$ cat src/rtl/hazard_ctrl.sv
// hazard_ctrl: pipeline hazard/stall controller.
// Drives the enable/flush pair of the IF/ID, ID/EX, EX/MEM and MEM/WB latches
// plus the PC enable. It resolves, highest priority first: halted freeze, halt
// drain, data-memory wait, EX redirect, load-use, and fetch miss.
// Optional build macro HAZARD_PERF_EN adds stall/flush performance counters.
//
// Handshake contract: this block has no valid/ready channels. Every output is
// a level that is valid for the current cycle only. It is combinational from
// the registered FSM state plus this cycle's inputs, and the latches sample it
// on the next rising CLK edge.
module hazard_ctrl #(
    parameter int REG_W      = 5,
    parameter int HALT_DRAIN = 2
) (
    input  logic             CLK,
    input  logic             nRST,
    input  logic             ihit,
    input  logic             dhit,
    input  logic             exmem_dREN,
    input  logic             exmem_dWEN,
    input  logic             exmem_halt,
    input  logic             idex_dREN,
    input  logic [REG_W-1:0] idex_rd,
    input  logic [REG_W-1:0] ifid_rs,
    input  logic [REG_W-1:0] ifid_rt,
    input  logic             ifid_rt_used,
    input  logic             ex_redirect,
    output logic             pc_en,
    output logic             ifid_en,
    output logic             idex_en,
    output logic             exmem_en,
    output logic             memwb_en,
    output logic             ifid_flush,
    output logic             idex_flush,
    output logic             exmem_flush,
    output logic             memwb_flush,
    output logic             halted,
    output logic [1:0]       dbgState
`ifdef HAZARD_PERF_EN
    ,
    input  logic             perf_clr,
    output logic [31:0]      stall_cycles,
    output logic [31:0]      flush_events
`endif
);

    typedef enum logic [1:0] {
        RUN     = 2'd0,
        MEMWAIT = 2'd1,
        DRAIN   = 2'd2,
        HALTED  = 2'd3
    } stateT;

    // Counter wide enough to reach HALT_DRAIN without wrapping.
    localparam int               CNT_W      = $clog2(HALT_DRAIN + 1);
    localparam logic [CNT_W-1:0] DRAIN_LAST = CNT_W'(HALT_DRAIN - 1);

    stateT            state;
    stateT            stateNext;
    logic             redirPend;
    logic             redirPendNext;
    logic [CNT_W-1:0] drainCnt;
    logic [CNT_W-1:0] drainCntNext;

    logic memWait;
    logic loadUse;
    logic redirAct;
    logic drainAct;

    // Hazard conditions seen this cycle. Register 0 never causes a stall.
    assign memWait  = (exmem_dREN | exmem_dWEN) & ~dhit;
    assign loadUse  = idex_dREN & (idex_rd != '0) &
                      ((idex_rd == ifid_rs) | (ifid_rt_used & (idex_rd == ifid_rt)));
    assign redirAct = ex_redirect | redirPend;
    // The halt cycle itself already drains, unless a data access must finish first.
    assign drainAct = (state == DRAIN) |
                      ((state != HALTED) & exmem_halt & ~memWait);

    assign dbgState = state;

    // State register: FSM state, pending-redirect flag and drain counter.
    always_ff @(posedge CLK or negedge nRST) begin
        if (!nRST) begin
            state     <= RUN;
            redirPend <= 1'b0;
            drainCnt  <= '0;
        end else begin
            state     <= stateNext;
            redirPend <= redirPendNext;
            drainCnt  <= drainCntNext;
        end
    end

    // Next-state logic in strict priority order.
    always_comb begin
        stateNext     = state;
        redirPendNext = redirPend;
        drainCntNext  = drainCnt;
        if (state == HALTED) begin
            stateNext = HALTED;
        end else if (drainAct) begin
            drainCntNext = drainCnt + CNT_W'(1);
            stateNext    = (drainCnt == DRAIN_LAST) ? HALTED : DRAIN;
        end else if (memWait) begin
            stateNext = MEMWAIT;
        end else begin
            // The dhit cycle of a memory wait behaves as RUN.
            stateNext = RUN;
            // A redirect that has no fetch yet keeps flushing IF/ID until the icache hits.
            if (redirAct) begin
                redirPendNext = ~ihit;
            end
        end
    end

    // Latch enable/flush outputs in strict priority order.
    always_comb begin
        pc_en       = 1'b1;
        ifid_en     = 1'b1;
        idex_en     = 1'b1;
        exmem_en    = 1'b1;
        memwb_en    = 1'b1;
        ifid_flush  = 1'b0;
        idex_flush  = 1'b0;
        exmem_flush = 1'b0;
        memwb_flush = 1'b0;
        halted      = 1'b0;
        if (!nRST) begin
            pc_en       = 1'b0;
            ifid_en     = 1'b0;
            idex_en     = 1'b0;
            exmem_en    = 1'b0;
            memwb_en    = 1'b0;
            ifid_flush  = 1'b1;
            idex_flush  = 1'b1;
            exmem_flush = 1'b1;
            memwb_flush = 1'b1;
        end else if (state == HALTED) begin
            pc_en    = 1'b0;
            ifid_en  = 1'b0;
            idex_en  = 1'b0;
            exmem_en = 1'b0;
            memwb_en = 1'b0;
            halted   = 1'b1;
        end else if (drainAct) begin
            pc_en    = 1'b0;
            ifid_en  = 1'b0;
            idex_en  = 1'b0;
            exmem_en = 1'b0;
        end else if (memWait) begin
            pc_en       = 1'b0;
            ifid_en     = 1'b0;
            idex_en     = 1'b0;
            exmem_en    = 1'b0;
            memwb_flush = 1'b1;
        end else if (redirAct) begin
            // Redirect overrides load-use: the wrong-path instructions are squashed anyway.
            ifid_flush = 1'b1;
            idex_flush = 1'b1;
        end else if (loadUse) begin
            pc_en      = 1'b0;
            ifid_en    = 1'b0;
            idex_flush = 1'b1;
        end else if (!ihit) begin
            pc_en      = 1'b0;
            ifid_flush = 1'b1;
        end
    end

`ifdef HAZARD_PERF_EN
    // Saturating stall and flush counters with synchronous clear.
    always_ff @(posedge CLK or negedge nRST) begin
        if (!nRST) begin
            stall_cycles <= '0;
            flush_events <= '0;
        end else if (perf_clr) begin
            stall_cycles <= '0;
            flush_events <= '0;
        end else begin
            if (!pc_en && (state != HALTED) && (stall_cycles != 32'hFFFF_FFFF)) begin
                stall_cycles <= stall_cycles + 32'd1;
            end
            if (idex_flush && (flush_events != 32'hFFFF_FFFF)) begin
                flush_events <= flush_events + 32'd1;
            end
        end
    end
`endif

endmodule

$ cat config.mk
export PLATFORM = asap7
export DESIGN_NAME = hazard_ctrl
export DESIGN_NICKNAME = d
export VERILOG_FILES = /design/src/rtl/hazard_ctrl.sv
export SDC_FILE = /design/constraint.sdc
export NUM_CORES = 1
export LEC_CHECK = 0
export BUFFER_PORTS_ARGS = -buffer_cell BUFx2_ASAP7_75t_R
export CAP_MARGIN = 0
export CORE_MARGIN = 2
export CORE_UTILIZATION = 46
export CORNER = TC
export CTS_BUF_LIST = BUFx4_ASAP7_75t_R
export DETAILED_ROUTE_END_ITERATION = 6
export PLACE_DENSITY = 0.83
export SLEW_MARGIN = 0
export SYNTH_ARGS = -nofsm -noshare
export SYNTH_HDL_FRONTEND = slang
export SYNTH_SLANG_ARGS = --single-unit
$ cat constraint.sdc
# times in ps, capacitances in fF
create_clock -name CLK -period 230 [get_ports CLK]
set_clock_uncertainty 15 [all_clocks]
set_input_delay 0 -clock CLK [delete_from_list [all_inputs] [get_ports CLK]]
set_output_delay 0 -clock CLK [all_outputs]
set_load 1 [all_outputs]
Word level (Yosys, flattened, before mapping)
Cells that the tools add are included.

cells by class
  $add $sub $neg = 1
  equality and inequality tests = 6
  muxes and demuxes = 43
  bitwise gates (word level) = 15
  reduce and logical (&&, ||, !) cells = 3

operators with widths
  operator             count
  $mux 1               41
  $eq 5x5->1           2
  $and 1x1->1          6
  $not 1->1            5
  $reduce_bool 5->1    1
  $eq 2x2->1 const B   2
  $mux 2               2
  $or 1x1->1           4
  $reduce_and 4->1     1
  $add 2x1->2 const B  1
  $eq 2x1->1 const B   1
  $ne 2x2->1 const B   1
  $reduce_and 2->1     1

word-level totals
  bits in registers = 5
  input bits = 25
  output and inout bits = 12

Logic depth before layout (Yosys ltp)
Gate-level depths: netlist of the first run.

  word-level depth = 10
  gate-level depth with buffers = 5
  gate-level depth less buffers = 4

Worst setup path after synthesis of the first run
No wires, ideal clock.

  path type = register -> output
  start = reg state[1], in the netlist dbgState[1]
  end = out pc_en
  data arrival time = 206.4 ps
  slack = 8.6 ps
  cell stages (with the launch flop) = 5
  path buffers = 1
  path through = DFFASRHQNx1 > OA211x2 > BUFx3 > OA211x2 > OA21x2

between the ends
  cells in the longest elaborated chain, start to end = 7
  elaborated cells on any way between the ends = 9
  those cells by class = eq/ne: 3; mux: 3; bitwise: 3

RTL lines
  item                      RTL line  RTL
  start, declared           58        stateT state;
  start signal, assigned    88        state <= stateNext;
  $ne 2x2->1                77        ((state != HALTED) & exmem_halt & ~memWait);
  $and 1x1->1 (2 in a row)  77
  $or 1x1->1                76        assign drainAct = (state == DRAIN) |
  $mux 1                    145       end else if (drainAct) begin
  $mux 1 *                  138       end else if (state == HALTED) begin
  $mux 1 *                  128       if (!nRST) begin
  end, declared             28        output logic pc_en,

Mark *: on every way between the ends. The rest lies on a longest branch, timed or not.

Worst setup path after layout of the first run
Same ends and word-level chain as after synthesis.

==> impl_metrics.json, run 1 <==
{
  "max_slew_margin": 0.8241,
  "period_minus_slack_ps": 242.6,
  "violations": "negative setup slack",
  "diodes": 0,
  "netlist.area_leader.share": 0.2368,
  "worstHoldPathType": "in2reg",
  "rsz0062_at_grt": "true",
  "num_vias": 849,
  "die_area_um2": 66.77,
  "numCtsBuffers": 3,
  "use_m4": 0.03839,
  "stdcell_area_um2": 13.41,
  "path_class": "reg2out",
  "gp_congestion": 0.4977,
  "m2_usage": 0.08110,
  "post-route-util": 0.8647,
  "clkSinkCount": 5,
  "drtAntennaViolNets": 0,
  "required_ps": 215,
  "ys_seq_area_frac": 0.2368,
  "path_delay_family": "compound AO/OA/AOI/OAI gates",
  "leakage_nw": 12.15,
  "period_share": 1.055,
  "cts_tree": "built",
  "fin_ws_ps": -12.56,
  "dpl.hpwl_um": 203.6,
  "worst_path_largest_cell_delay_ps": 61,
  "p_int_uw": 69.35,
  "synthCells": 62,
  "end_kind": "primary output",
  "fmax_mhz": 4123,
  "initial_core_util": 0.5160,
  "sequentialPowerShare": 0.219,
  "r2r_setup_slack_ps": 17,
  "grtUsagem3": 0.1102,
  "dr_wl_m4_um": 45,
  "grt_pass1_vias": 888,
  "cts_root_buf": "BUFx4",
  "vdd_drop_max_mv": 2.880,
  "dieHeight_um": 8.171,
  "path_max_fanout": 4,
  "multi_input_area_um2": 5.642,
  "core_um2": 15.51,
  "synth.top_cells.by_area": "DFFASRHQNx1 (24%), XOR2x2 (16%), OA21x2 (7.7%)",
  "fp.dieW_um": 8.171,
  "grt.total_usage": 0.05487,
  "busiest_layer": "M3",
  "ys.warnings.count": 1,
  "wl_m2_um": 75,
  "drtPass1Iterations": 2,
  "tightest_slew_ps": 56.29,
  "power_density_nw_per_um2": 6958,
  "fin_nets": 150,
  "drv_cap": 0,
  "status": "finished with violations",
  "yosysTopAreaCell": "DFFASRHQNx1",
  "viasPerCell": 5.586,
  "wire_per_inst_um": 1.829,
  "layout-drive-gt1-share": 0.6774,
  "clock_power_share": 0.453,
  "critical_path_buf_inv_count": 1,
  "row_count": 14,
  "yosysUniqueCellTypes": 24,
  "overflow": 0,
  "register_area_um2": 1.895,
  "switching_share": 0.2568,
  "power_frac_comb": 0.327,
  "ys_seq_elements": 5,
  "worst_setup_path_start_kind": "flip-flop",
  "clock_latency_ps": 46,
  "place_inst": 130,
  "place_area_um2": 11.63,
  "finalSetupTns_ps": -34.11,
  "switching_power_uw": 23.97,
  "wl_m3_um": 129,
  "h-tree-depth": 1,
  "numPortBuffers": 36,
  "post_layout_nonfiller_instances": 152,
  "top_level_ports": 37,
  "crit_chain": "OA211x2, OA211x2, OA21x2, BUFx3",
  "maxSlewViolCount": 0,
  "cpMostUsedCell": "OA211x2",
  "critPathArrivalTime_ps": 228,
  "clock_path_buffers": 2,
  "syn_area_um2": 8.004,
  "grt_pass1_wl_um": 446,
  "path_clk_slew_ps": 11,
  "hold_ws_ps": 3.491,
  "synthToLayoutAreaGrowth_pct": 67.59,
  "fill_cells": 82,
  "postSynthAreaPerCell_um2": 0.1291,
  "final-setup-viol-count": 4,
  "remaining_drc_errors": 0,
  "critical-path-slowest-cell": "DFFASRHQNx1",
  "dr.first_iter.drc_count": 9,
  "hold_viol": 0,
  "grt_max_degree": 8,
  "wl_um": 278
}
## synthesized netlist by cell type
cell / n
AO21x1: 3
TIEHIx1: 1
OAI21x1: 2
XNOR2x1: 1
XNOR2x2: 2
OA21x2: 6
DFFASRHQNx1: 5
XOR2x2: 8
OA222x2: 1
BUFx3: 1
NAND3x1: 1
XOR2x1: 1
OR5x1: 1
INVx1: 6
OA211x2: 3
AND2x2: 3
NAND2x1: 6
OR4x1: 2
AND3x1: 1
NOR2x1: 4
AOI22x1: 1
AOI21x1: 1
OR2x2: 1
BUFx2: 1
## layout make-up
class / instances / area share
Clock buffer: 4 / 0.03043
Inverter: 6 / 0.01957
Multi-Input combinational cell: 48 / 0.4207
Sequential cell: 5 / 0.1413
Tap cell: 28 / 0.06087
Tie cell: 5 / 0.01630
Timing Repair Buffer: 56 / 0.3109
## what timing repair did
action                                  CTS  global route
endpoints found under the hold margin     9             0
gates resized for setup                   2             0
endpoints found under the setup margin    6             4
setup buffers                             2             0
hold buffers                             16             0
pin swaps                                 1             0
## layout by cell type (no fill, tap or decap), types with 4 or more instances in the layout
cell type	count
DFFASRHQNx1	5
XOR2x2	8
BUFx4	4
INVx1	6
BUFx3	6
BUFx2	50
NAND2x1	6
NOR2x1	4
OA21x2	6
TIEHIx1	5
## metrics by stage
step / total power [mW] / worst slack [ps]
detailed placement: 0.04686 / 11.18
finish: 0.09333 / -12.56
floorplan: 0.03427 / 8.583
CTS: 0.09266 / -10.02
global route: 0.09696 / -18.52
global placement: 0.04650 / 14.67
## cells by family (layout without fill, tap and decap cells)
family,after synthesis,count (layout),share of synthesized area
AO/OA/AOI/OAI,17,17,0.2368
XOR/XNOR,12,12,0.2441
buffers and inverters,8,66,0.05282
flip-flops,5,5,0.2368
other,1,5,0.005464
AND/OR/NAND/NOR,19,19,0.2240
## tightest hold or removal path, cell delays in order
cell and delay [ps]:
BUFx2 13, BUFx2 19, BUFx2 19, AOI22x1 8, BUFx2 18
## power groups by stage
| stage | Clock (mW) | Sequential, mW | Combinational (mW) |
|---|---|---|---|
| 2_1_floorplan | 0 | 0.0209 | 0.0134 |
| 3_3_place_gp | 0 | 0.0209 | 0.0256 |
| 3_5_place_dp | 0 | 0.0209 | 0.0260 |
| 4_1_cts | 0.0421 | 0.0205 | 0.0301 |
| 5_1_grt | 0.0446 | 0.0205 | 0.0319 |
| 6_report | 0.0423 | 0.0205 | 0.0305 |
## metal layers
metal / vias to the layer above / part of all wire
M7: - / 0
M6: 0 / 0
M5: 0 / 0.10
M4: 23 / 0.16
M3: 79 / 0.46
M2: 421 / 0.27
M1: 326 / -
## worst paths after layout
kind / startpoint / end / depth (start not counted)
max: dbgState[1] / pc_en / 4
min: ihit / redirPend / 5
max reg2reg: dbgState[1] / drainCnt[1] / 4
min reg2reg: drainCnt[0] / drainCnt[0] / 1
max in group asynchronous: nRST / drainCnt[1] / 5
min in group asynchronous: nRST / redirPend / 5
## flip-flops by register name, indices dropped and copies added (netlist names)
signal and flops:
drainCnt 2, dbgState 2, redirPend 1
(Power assumes the default switching activity.)
==> run 2, diff against run 1 <==
CORE_UTILIZATION = 45   (was 46)
PLACE_DENSITY = unset   (was 0.83)
PLACE_DENSITY_LB_ADDON = 0.25   (was unset)
SETUP_SLACK_MARGIN = 50.0   (was unset)
==> run 2 against run 1 <==
Effect of this change: the flow still finishes with violations (negative setup slack); via count shrank 3.2%; die area grew 1.1%; non-clock buffer count grew 2; global-route usage shrank 1.0 points; wire length shrank 13%; final area grew 3.0%; sequential share of layout area shrank 0.42 points; total power shrank 0.43%; first-iteration DRC count shrank 33%.
==> impl_metrics.json, run 2 (synthesized netlist as in run 1, its figures left out) <==
{
  "core_um2": 16.84,
  "final_cell_mix": "BUFx2 (48), BUFx3 (9), XOR2x2 (8)",
  "hold_depth": 5,
  "path_clk_slew_ps": 11,
  "fin_ws_ps": -7.917,
  "violations": "negative setup slack",
  "drtAntennaViolNets": 0,
  "die_area_um2": 67.52,
  "period_share": 1.034,
  "stdcell_area_um2": 13.82,
  "cts_tree": "built",
  "fin_nets": 152,
  "cpMostUsedCell": "OA211x2",
  "cts_root_buf": "BUFx4",
  "critPathArrivalTime_ps": 223,
  "clkSinkCount": 5,
  "post_layout_nonfiller_instances": 156,
  "dr.first_iter.drc_count": 6,
  "remaining_drc_errors": 0,
  "place_inst": 133,
  "r2r_start": "dbgState[1]",
  "r2r_setup_slack_ps": 17,
  "synthToLayoutAreaGrowth_pct": 72.69,
  "drtPass1Iterations": 2,
  "finalSetupTns_ps": -21.15,
  "min_from": "ihit",
  "numPortBuffers": 36,
  "gp_congestion": 0.5039,
  "final-setup-viol-count": 3,
  "path_class": "reg2out",
  "grt_pass1_wl_um": 379,
  "register_area_um2": 1.895,
  "dieHeight_um": 8.217,
  "hold_end": "redirPend",
  "period_minus_slack_ps": 237.9,
  "viasPerCell": 5.269,
  "leakage_nw": 12.89,
  "grt_pass1_vias": 840,
  "fmax_mhz": 4203,
  "critical-path-slowest-cell": "DFFASRHQNx1",
  "worst_setup_path_start_kind": "flip-flop",
  "power_density_nw_per_um2": 6723,
  "clock_latency_ps": 45,
  "tightest_slew_ps": 53.62,
  "wl_um": 243,
  "h-tree-depth": 1,
  "row_count": 15,
  "required_ps": 215,
  "critical_path_buf_inv_count": 1,
  "grt.total_usage": 0.04453,
  "end_kind": "primary output",
  "layout_commonest_cell": "BUFx2",
  "rsz0062_at_grt": "true",
  "top_level_ports": 37,
  "dpl.hpwl_um": 188.9,
  "fp.dieW_um": 8.217,
  "initial_core_util": 0.4753,
  "path_delay_family": "compound AO/OA/AOI/OAI gates",
  "clock_path_buffers": 2,
  "max_slew_margin": 0.8324,
  "crit_chain": "OA211x2, OA211x2, OA21x2, BUFx3",
  "overflow": 0,
  "wire_per_inst_um": 1.558,
  "vdd_drop_max_mv": 3.382,
  "worstHoldPathType": "in2reg",
  "numCtsBuffers": 3,
  "fill_cells": 77,
  "hold_ws_ps": 1.270,
  "num_vias": 822,
  "layout-drive-gt1-share": 0.6984,
  "place_area_um2": 11.78,
  "worst_path_largest_cell_delay_ps": 59,
  "maxSlewViolCount": 0,
  "multi_input_area_um2": 5.701,
  "hold_viol": 0,
  "status": "finished with violations",
  "rr_endpoint": "drainCnt[1]",
  "drv_cap": 0,
  "diodes": 0,
  "grt_max_degree": 8,
  "path_max_fanout": 4,
  "rr_worst_depth": 4
}
run 2: how the worst max path moves through the flow:
stage | startpoint | to | cells past startpoint
global route | dbgState[1] | idex_flush | 5
global placement | dbgState[1] | pc_en | 4
CTS | dbgState[1] | pc_en | 4
floorplan | dbgState[1] | pc_en | 4
finish | dbgState[1] | pc_en | 4
detailed placement | dbgState[1] | pc_en | 4
run 2: repair_timing:
item | in CTS | in global routing
pin swaps | 2 | 0
hold buffers | 17 | 0
hold endpoints to repair | 9 | 0
setup endpoints to repair | 14 | 14
setup buffers | 2 | 0
resized for setup | 6 | 3
gates cloned | 0 | 0
run 2: worst min-delay path: stages:
cell and delay (ps):
BUFx2 13, BUFx2 16, BUFx2 18, BUFx2 18, AOI22x1 8
run 2: metal layers:
| layer | share of wire | track usage | routed length, µm | vias to the layer above |
|---|---|---|---|---|
| M7 | 0 | 0 | 0 | - |
| M6 | 0 | 0 | 0 | 0 |
| M5 | 0.095 | 0.02694 | 23 | 0 |
| M4 | 0.15 | 0.03809 | 37 | 22 |
| M3 | 0.47 | 0.08716 | 113 | 56 |
| M2 | 0.28 | 0.06839 | 69 | 414 |
| M1 | - | - | - | 330 |
run 2: report_power, final:
part           leakage (nW)  internal [mW]  total [mW]  switching [mW]
registers             0.971         0.0205      0.0205               0
logic                  11.4         0.0189      0.0312          0.0124
clock network         0.477         0.0307      0.0412          0.0105
run 2: cell type report:
class / count / share of cell area
clock buffers: 4 / 0.02954
multi-input cells: 48 / 0.4124
inverters: 6 / 0.02110
flip-flops and latches: 5 / 0.1371
repair buffers: 58 / 0.3207
tie cells: 5 / 0.01582
well taps: 30 / 0.06329
run 2: through the flow:
stage	power (mW)	util	setup WS [ps]
finish	0.09293	0.8208	-7.917
CTS	0.09261	0.8156	-7.260
detailed placement	0.04670	0.6996	11.23
global placement	0.04646	0.6996	13.73
floorplan	0.03428	-	15.29
global route	0.09588	0.8208	-13.59
